===== config.mk =====
export PLATFORM = asap7
export DESIGN_NAME = lsu_bus_initiator_flat
export DESIGN_NICKNAME = d
export VERILOG_FILES = /design/src/rtl/lsu_bus_initiator_if.sv /design/src/rtl/lsu_bus_initiator.sv /design/src/flat_wrapper.sv
export SDC_FILE = /design/constraint.sdc
export NUM_CORES = 1
export LEC_CHECK = 0
export BUFFER_PORTS_ARGS = -buffer_cell BUFx2_ASAP7_75t_R
export CORE_ASPECT_RATIO = 0.6
export CORE_MARGIN = 2.5
export CORE_UTILIZATION = 50
export CORNER = TC
export DETAILED_ROUTE_END_ITERATION = 6
export PLACE_DENSITY = 0.89
export REMOVE_ABC_BUFFERS = 1
export SLEW_MARGIN = 25
export SYNTH_ARGS = -nofsm -noshare
export SYNTH_HDL_FRONTEND = slang
export SYNTH_SLANG_ARGS = --single-unit

===== constraint.sdc =====
# times in ps, capacitances in fF
create_clock -name clk -period 760 [get_ports clk]
set_clock_uncertainty 20 [all_clocks]
set_input_delay 114 -clock clk [delete_from_list [all_inputs] [get_ports clk]]
set_output_delay 114 -clock clk [all_outputs]
set_load 2 [all_outputs]

===== src/rtl/lsu_bus_initiator_if.sv =====
// Word-oriented data bus between the LSU initiator and a multi-cycle memory responder.
// Requests use a valid/ready handshake; read data returns later on rsp_valid.
interface lsu_bus_initiator_if #(
  parameter int DATA_WIDTH = 32
);
  logic                  bus_req_valid;
  logic                  bus_req_ready;
  logic                  bus_we;
  logic [DATA_WIDTH-1:0] bus_addr;
  logic [DATA_WIDTH-1:0] bus_wdata;
  logic [3:0]            bus_wstrb;
  logic                  bus_rsp_valid;
  logic [DATA_WIDTH-1:0] bus_rdata;

  modport master (
    output bus_req_valid, bus_we, bus_addr, bus_wdata, bus_wstrb,
    input  bus_req_ready, bus_rsp_valid, bus_rdata
  );

  modport slave (
    input  bus_req_valid, bus_we, bus_addr, bus_wdata, bus_wstrb,
    output bus_req_ready, bus_rsp_valid, bus_rdata
  );
endinterface


===== src/rtl/lsu_bus_initiator.sv =====
// Issues one MEM-stage load/store as a bus transaction, stalls the pipeline while it is
// outstanding, and returns sign/zero-extended load data with a one-cycle done pulse.
module lsu_bus_initiator #(
  parameter int DATA_WIDTH = 32
) (
  input  logic                  clk,
  input  logic                  rst,
  input  logic                  req_valid,
  input  logic                  mem_write,
  input  logic [1:0]            type_control,
  input  logic                  sign_ext_flag,
  input  logic [DATA_WIDTH-1:0] addr,
  input  logic [DATA_WIDTH-1:0] write_data,
  output logic                  stall_o,
  output logic                  done_o,
  output logic                  misaligned_o,
  output logic [DATA_WIDTH-1:0] read_data_o,
  lsu_bus_initiator_if.master   bus
);

  typedef enum logic [1:0] {IDLE, REQ, WAIT_RSP, DONE} state_t;

  state_t                state_q, state_d;
  logic                  we_q;
  logic [1:0]            type_q;
  logic                  sext_q;
  logic [1:0]            off_q;
  logic [DATA_WIDTH-3:0] waddr_q;
  logic [DATA_WIDTH-1:0] wdata_q;
  logic [3:0]            wstrb_q;
  logic [DATA_WIDTH-1:0] rdata_q;

  logic                  capture;
  logic                  load_rsp;
  logic                  misaligned;
  logic [3:0]            wstrb_fmt;
  logic [DATA_WIDTH-1:0] wdata_fmt;
  logic [7:0]            byte_sel;
  logic [15:0]           half_sel;
  logic [DATA_WIDTH-1:0] load_fmt;

  // Reserved type 11 behaves as a word access.
  assign misaligned = (state_q == IDLE) & req_valid &
                      (((type_control == 2'b01) & addr[0]) |
                       (type_control[1] & (addr[1:0] != 2'b00)));

  always_comb begin
    wstrb_fmt = 4'b0000;
    wdata_fmt = '0;
    if (mem_write) begin
      unique case (type_control)
        2'b00: begin
          wstrb_fmt = 4'b0001 << addr[1:0];
          wdata_fmt = {4{write_data[7:0]}};
        end
        2'b01: begin
          wstrb_fmt = 4'b0011 << addr[1:0];
          wdata_fmt = {2{write_data[15:0]}};
        end
        default: begin
          wstrb_fmt = 4'b1111;
          wdata_fmt = write_data;
        end
      endcase
    end
  end

  assign byte_sel = bus.bus_rdata[{off_q, 3'b000} +: 8];
  assign half_sel = bus.bus_rdata[{off_q[1], 4'b0000} +: 16];

  always_comb begin
    unique case (type_q)
      2'b00:   load_fmt = {{(DATA_WIDTH-8){sext_q & byte_sel[7]}}, byte_sel};
      2'b01:   load_fmt = {{(DATA_WIDTH-16){sext_q & half_sel[15]}}, half_sel};
      default: load_fmt = bus.bus_rdata;
    endcase
  end

  // Stall is combinational in IDLE so the pipeline freezes in the request cycle itself.
  always_comb begin
    state_d  = state_q;
    stall_o  = 1'b0;
    done_o   = 1'b0;
    capture  = 1'b0;
    load_rsp = 1'b0;
    unique case (state_q)
      IDLE: begin
        if (req_valid && !misaligned) begin
          stall_o = 1'b1;
          capture = 1'b1;
          state_d = REQ;
        end
      end
      REQ: begin
        stall_o = 1'b1;
        if (bus.bus_req_ready) state_d = we_q ? DONE : WAIT_RSP;
      end
      WAIT_RSP: begin
        stall_o = 1'b1;
        if (bus.bus_rsp_valid) begin
          load_rsp = 1'b1;
          state_d  = DONE;
        end
      end
      DONE: begin
        done_o  = 1'b1;
        state_d = IDLE;
      end
      default: state_d = IDLE;
    endcase
  end

  always_ff @(posedge clk) begin
    if (rst) begin
      state_q <= IDLE;
      we_q    <= 1'b0;
      type_q  <= 2'b00;
      sext_q  <= 1'b0;
      off_q   <= 2'b00;
      waddr_q <= '0;
      wdata_q <= '0;
      wstrb_q <= 4'b0000;
      rdata_q <= '0;
    end else begin
      state_q <= state_d;
      if (capture) begin
        we_q    <= mem_write;
        type_q  <= type_control;
        sext_q  <= sign_ext_flag;
        off_q   <= addr[1:0];
        waddr_q <= addr[DATA_WIDTH-1:2];
        wdata_q <= wdata_fmt;
        wstrb_q <= wstrb_fmt;
      end
      if (load_rsp) rdata_q <= load_fmt;
    end
  end

  assign misaligned_o      = misaligned;
  assign read_data_o       = rdata_q;
  assign bus.bus_req_valid = (state_q == REQ);
  assign bus.bus_we        = we_q;
  assign bus.bus_addr      = {waddr_q, 2'b00};
  assign bus.bus_wdata     = wdata_q;
  assign bus.bus_wstrb     = wstrb_q;

endmodule


===== src/flat_wrapper.sv =====
// flat-port wrapper written by rule: the top's interface ports become plain ports
module lsu_bus_initiator_flat 
#(
  parameter int DATA_WIDTH = 32
)
  (clk, rst, req_valid, mem_write, type_control, sign_ext_flag, addr, write_data, stall_o, done_o, misaligned_o, read_data_o, bus_bus_req_valid, bus_bus_we, bus_bus_addr, bus_bus_wdata, bus_bus_wstrb, bus_bus_req_ready, bus_bus_rsp_valid, bus_bus_rdata);
  lsu_bus_initiator_if #(.DATA_WIDTH(DATA_WIDTH)) bus_i ();
  input  logic clk;
  input  logic rst;
  input  logic req_valid;
  input  logic mem_write;
  input  logic [1:0] type_control;
  input  logic sign_ext_flag;
  input  logic [DATA_WIDTH-1:0] addr;
  input  logic [DATA_WIDTH-1:0] write_data;
  output logic stall_o;
  output logic done_o;
  output logic misaligned_o;
  output logic [DATA_WIDTH-1:0] read_data_o;
  output wire logic [$bits(bus_i.bus_req_valid)-1:0] bus_bus_req_valid;
  output wire logic [$bits(bus_i.bus_we)-1:0] bus_bus_we;
  output wire logic [$bits(bus_i.bus_addr)-1:0] bus_bus_addr;
  output wire logic [$bits(bus_i.bus_wdata)-1:0] bus_bus_wdata;
  output wire logic [$bits(bus_i.bus_wstrb)-1:0] bus_bus_wstrb;
  input wire logic [$bits(bus_i.bus_req_ready)-1:0] bus_bus_req_ready;
  input wire logic [$bits(bus_i.bus_rsp_valid)-1:0] bus_bus_rsp_valid;
  input wire logic [$bits(bus_i.bus_rdata)-1:0] bus_bus_rdata;
  assign bus_bus_req_valid = bus_i.bus_req_valid;
  assign bus_bus_we = bus_i.bus_we;
  assign bus_bus_addr = bus_i.bus_addr;
  assign bus_bus_wdata = bus_i.bus_wdata;
  assign bus_bus_wstrb = bus_i.bus_wstrb;
  assign bus_i.bus_req_ready = bus_bus_req_ready;
  assign bus_i.bus_rsp_valid = bus_bus_rsp_valid;
  assign bus_i.bus_rdata = bus_bus_rdata;
  lsu_bus_initiator #(.DATA_WIDTH(DATA_WIDTH)) u_core (.clk(clk), .rst(rst), .req_valid(req_valid), .mem_write(mem_write), .type_control(type_control), .sign_ext_flag(sign_ext_flag), .addr(addr), .write_data(write_data), .stall_o(stall_o), .done_o(done_o), .misaligned_o(misaligned_o), .read_data_o(read_data_o), .bus(bus_i));
endmodule

## Yosys cells after proc, flatten, opt, wreduce, memory -nomap -nowiden

Index checks and enable logic that the tools add are counted.

- Mux-type cells: 16
- Bitwise gates (word level): 7
- Reductions and logical operators: 8
- Shifts and indexed selects: 4
- Equality and inequality tests: 8

Operators by type and width:

| cell | number |
|---|---|
| 32-bit one-hot mux with 2 select lines | 2 |
| 32-bit 2-to-1 mux | 1 |
| 32-bit by 6-bit variable part select with 16-bit output | 1 |
| 32-bit by 6-bit variable part select with 8-bit output | 1 |
| 2-bit one-hot mux with 4 select lines | 1 |
| 4-bit one-hot mux with 2 select lines | 1 |
| 1-bit bitwise AND | 6 |
| 2-bit by 1-bit equality test with 1-bit output (second input constant) | 3 |
| 2-bit zero test | 3 |
| 1-bit 2-to-1 mux | 6 |
| 2-bit 2-to-1 mux | 3 |
| 2-bit equality test (second input constant) | 2 |
| 4-bit 2-to-1 mux | 1 |
| 2-bit != test (second input constant) | 2 |
| 1-bit by 2-bit << shifter with 4-bit output (first input constant) | 1 |
| 2-bit by 2-bit << shifter with 4-bit output (first input constant) | 1 |
| 3-bit AND reduction | 1 |
| 2-bit by 1-bit != test with 1-bit output (second input constant) | 1 |
| 1-bit one-hot mux with 2 select lines | 1 |
| 2-bit nonzero test | 1 |
| 2-bit OR reduction | 1 |
| 1-bit logical AND | 1 |
| 1-bit zero test | 1 |
| 1-bit OR | 1 |

- Word-level logic and storage cells: 52
- Register bits after elaboration: 106
- Output and inout bits: 105
- Input port bits: 105

## Longest topological paths before layout

- Depth after elaboration: 8
- Gate-level depth with buffers: 6
- Depth with buffers taken out: 4

## Least setup slack after synthesis

No wires, ideal clock.

- Path kind: input -> output
- Start point: input addr[1]
- End point: output stall_o
- Stages on the path: 3
- Path slack: 439.1 ps
- Path buffers: 0
- Data arrival time: 186.9 ps
- Path through: OA21x2 -> OR3x1 -> AOI21x1

- Longest elaborated chain between the ends: 8

RTL lines:

| what | RTL line | source |
|---|---|---|
| start: declaration | flat_wrapper.sv:14 | `input logic [DATA_WIDTH-1:0] addr;` |
| 2-bit nonzero test | lsu_bus_initiator.sv:45 | `(type_control[1] & (addr[1:0] != 2'b00)));` |
| 1-bit bitwise AND | lsu_bus_initiator.sv:45 |  |
| 1-bit OR | lsu_bus_initiator.sv:44 | `(((type_control == 2'b01) & addr[0]) \|` |
| 1-bit bitwise AND | lsu_bus_initiator.sv:43 | `assign misaligned = (state_q == IDLE) & req_valid &` |
| 1-bit zero test | lsu_bus_initiator.sv:88 | `if (req_valid && !misaligned) begin` |
| 1-bit logical AND | lsu_bus_initiator.sv:88 |  |
| 1-bit 2-to-1 mux | lsu_bus_initiator.sv:88 |  |
| 1-bit one-hot mux with 2 select lines | lsu_bus_initiator.sv:86 | `unique case (state_q)` |
| end: declaration | flat_wrapper.sv:16 | `output logic stall_o;` |

No other way between the ends.

## Worst setup path in the final report

- Start point: input type_control[1]
- End point: output stall_o

- Longest elaborated chain between the ends: 8
- Elaborated cells between the ends (all ways): 9
- Classes of those cells: 1 x eq/ne; 2 x mux; 4 x bitwise; 2 x reduce/logical

RTL lines:

| what | RTL line | source |
|---|---|---|
| start: declaration | flat_wrapper.sv:12 | `input logic [1:0] type_control;` |
| 2-bit by 1-bit equality test with 1-bit output | lsu_bus_initiator.sv:44 |  |
| 1-bit bitwise AND | lsu_bus_initiator.sv:44 |  |
| 1-bit OR (*) | lsu_bus_initiator.sv:44 |  |
| 1-bit bitwise AND (*) | lsu_bus_initiator.sv:43 |  |
| 1-bit zero test (*) | lsu_bus_initiator.sv:88 |  |
| 1-bit logical AND (*) | lsu_bus_initiator.sv:88 |  |
| 1-bit 2-to-1 mux (*) | lsu_bus_initiator.sv:88 |  |
| 1-bit one-hot mux with 2 select lines (*) | lsu_bus_initiator.sv:86 |  |

Mark *: on every way between the ends. The rest lies on a longest branch, timed or not.

==> flow_summary.toml <==
[sta]
finalSetupViolCount = 0
fin_tns_setup_ps = 0
period_share = 0.550
min_period_ps = 418
worst_pin_slew_ps = 220
slew_headroom = 0.312
final_max_slew_viol_count = 0
max_freq_mhz = 2390
finalHoldViolations = 0
rsz0062_at_grt = "false"

[grt]
grt_pass1_vias = 5979
grt_pass1_wl_mm = 3.26
grt_usage = 0.0819
grt_max_degree = 61
grt.overflow.total = 0

[cells_and_area]
nFillCells = 807
area_delta_synth_final_pct = 20.2
nNetsFinal = 922
regArea_um2 = 30.9
multiInputGateArea_um2 = 38.7
drive_gt1_frac = 0.512
antenna_cells = 0
layout.cells.non_filler = 891

[setup_path]
crit_required_ps = 626
crit_type = "input pin to output port"
endpoint_kind = "output port"
r2r_end = "u_core.read_data_o[7]$_SDFFE_PP0P_"
crit_fanout = 32
arrival_ps = 284
start_kind = "input pin"
rr_startpoint = "u_core.off_q[1]$_SDFFE_PP0P_"
cp-startpoint = "type_control[1]"
regToRegSetupSlack_ps = 387
reg2reg_depth = 4

[place]
detailed_place_hpwl_mm = 1.72
placed_cells = 876
io_buffer_count = 207
gp_congestion = 0.568

[routing]
drc = 0
ant_nets = 0
wl_m4_um = 528
first_pass_iters = 6
wl_m2_um = 700
finalWirelength_mm = 2.21
vias_per_cell = 7.46
route.vias.total = 6650
drt_iter0_drc = 261
route.detailed.wl_per_inst_um = 2.48
wl_m3_um = 834

[yosys]
synth-main-ff-cell = "DFFHQNx1"
ys_types = 25
yosys.area.top_type = "DFFHQNx1"
netlist_top_cells_count = "INVx1, DFFHQNx1, OA211x2"
ys_warn_count = 1
async_flop_share = 0
synth_top_area_frac = 0.391
synthCells = 646
synth_most_common_cell = "INVx1"
ys_ff_latch = 106
synth_area_per_cell_um2 = 0.122
ys_seq_area_frac = 0.391
synth_area_leaders = "DFFHQNx1, OA211x2, OR2x2, AO21x1, INVx1"
synth_area_um2 = 79.0

[floorplanning]
initial_core_util = 0.518
core-area_um2 = 153
die_w_um = 21.2
dieArea_um2 = 313
dieHeight_um = 14.7
ioPinCount = 210
num_rows = 35

[pwr]
clkPwrFrac = 0.271
p_leak_nw = 90.7
swShare = 0.293
p_seq_frac = 0.484
p_per_area_nw_per_um2 = 4010
power.net_switching_mw = 0.111
p_comb_frac = 0.245
p_int_mw = 0.269
irDropWorstVdd_uv = 1590

[clocking]
cts_buffer_depth = 2
clk_latency_ps = 66
cts_tree = "done"
cts-buffers-inserted = 9
ctsResizeCount = 0
cts.sinks = 106
htreeDepth = 3
cts_root_buffer = "BUFx4"
cts_hold_buffers = 0
path_clk_slew_ps = 33
postCtsSetupBuffers = 0

[min_path]
min_path_type = "flop to flop"
min-delay-start = "u_core.bus.bus_wdata[24]$_SDFFE_PP0P_"
min_to = "u_core.bus.bus_wdata[24]$_SDFFE_PP0P_"
min_path_cells = 2

[job]
drv_cap = 0

[status]
status = "finished, final reports clean"
stage by stage:
stage | hold WS [ps] | utilization | total power [mW] | area (µm²) | worst slack [ps]
after floorplan | 51.6 | - | 0.253 | 74.7 | 269
after global placement | 43.1 | 0.604 | 0.284 | 92.2 | 314
after detailed placement | 43.7 | 0.606 | 0.285 | 92.5 | 311
after CTS | 43.0 | 0.622 | 0.381 | 94.9 | 346
after global routing | 40.9 | 0.622 | 0.391 | 94.9 | 338
final | 42.9 | 0.622 | 0.380 | 94.9 | 342
area by class of cell:
type,instances,area share
tie cells,2,0.000921
clock buffers,11,0.0164
flip-flops and latches,106,0.326
well taps,70,0.0215
repair buffers,213,0.166
multi-input cells,372,0.408
clock inverters,4,0.00921
inverters,113,0.0522
logic make-up after synthesis:
group,synth area share
AO/OA/AOI/OAI,0.337
buffers and inverters,0.118
flip-flops,0.391
other,0.000554
AND/OR/NAND/NOR,0.153
how the worst max path moves through the flow:
| stage | end | slack [ps] | cells past startpoint |
|---|---|---|---|
| 4_1_cts | stall_o | 346 | 5 |
| 5_1_grt | stall_o | 338 | 5 |
| 2_1_floorplan | u_core.read_data_o[16]$_SDFFE_PP0P_ | 269 | 4 |
| 3_3_place_gp | u_core.bus.bus_wdata[24]$_SDFFE_PP0P_ | 314 | 5 |
| 3_5_place_dp | u_core.bus.bus_wdata[29]$_SDFFE_PP0P_ | 311 | 5 |
| 6_report | stall_o | 342 | 5 |
registers in the layout, indices dropped and copies added, names as in the netlist:
signal	cells
u_core.bus.bus_wdata	32
u_core.read_data_o	32
u_core.waddr_q	30
u_core.bus.bus_wstrb	4
u_core.off_q	2
u_core.state_q	2
u_core.type_q	2
u_core.bus.bus_we	1
u_core.sext_q	1
cell usage in the layout (no fill, tap or decap):
| master | Yosys | layout |
|---|---|---|
| NAND2x1 | 22 | 22 |
| NOR2x1 | 2 | 2 |
| TIELOx1 | 1 | 2 |
| AO21x1 | 62 | 62 |
| BUFx24 | 0 | 1 |
| AND5x1 | 1 | 1 |
| OA31x2 | 1 | 1 |
| BUFx2 | 45 | 207 |
| AOI21x1 | 18 | 18 |
| BUFx10 | 0 | 1 |
| AO32x1 | 39 | 39 |
| INVx6 | 0 | 2 |
| OAI21x1 | 1 | 1 |
| AO221x1 | 28 | 28 |
| BUFx4 | 0 | 9 |
| AND2x2 | 37 | 37 |
| OR2x2 | 64 | 64 |
| BUFx3 | 4 | 3 |
| INVx1 | 113 | 112 |
| AND3x4 | 1 | 1 |
| OA211x2 | 69 | 69 |
| OR4x2 | 1 | 1 |
| AND4x1 | 1 | 1 |
| CKINVDCx5p33 | 0 | 2 |
| OR3x1 | 2 | 2 |
| DFFHQNx1 | 106 | 106 |
| INVx2 | 0 | 1 |
| BUFx6f | 5 | 3 |
| OA21x2 | 16 | 16 |
| AND3x1 | 5 | 5 |
| AO211x2 | 2 | 2 |
power by group through the flow:
stage / clock network, mW / registers (mW) / logic (mW)
detailed placement: 0 / 0.192 / 0.0929
CTS: 0.104 / 0.184 / 0.0931
global route: 0.108 / 0.185 / 0.0976
global placement: 0 / 0.192 / 0.0921
floorplan: 0 / 0.191 / 0.0621
finish: 0.103 / 0.184 / 0.0933
routing by layer:
layer	track usage	part of all wire	vias up
M7	0	0	-
M6	0	0	0
M5	0.0329	0.067	4
M4	0.0920	0.24	115
M3	0.127	0.38	599
M2	0.158	0.32	3363
M1	-	-	2569
critical path: stages:
cell and delay (ps):
BUFx2 48, OA21x2 40, OR3x1 31, AOI21x1 14
BUFx2 25
Power figures use the tool's default switching activity.
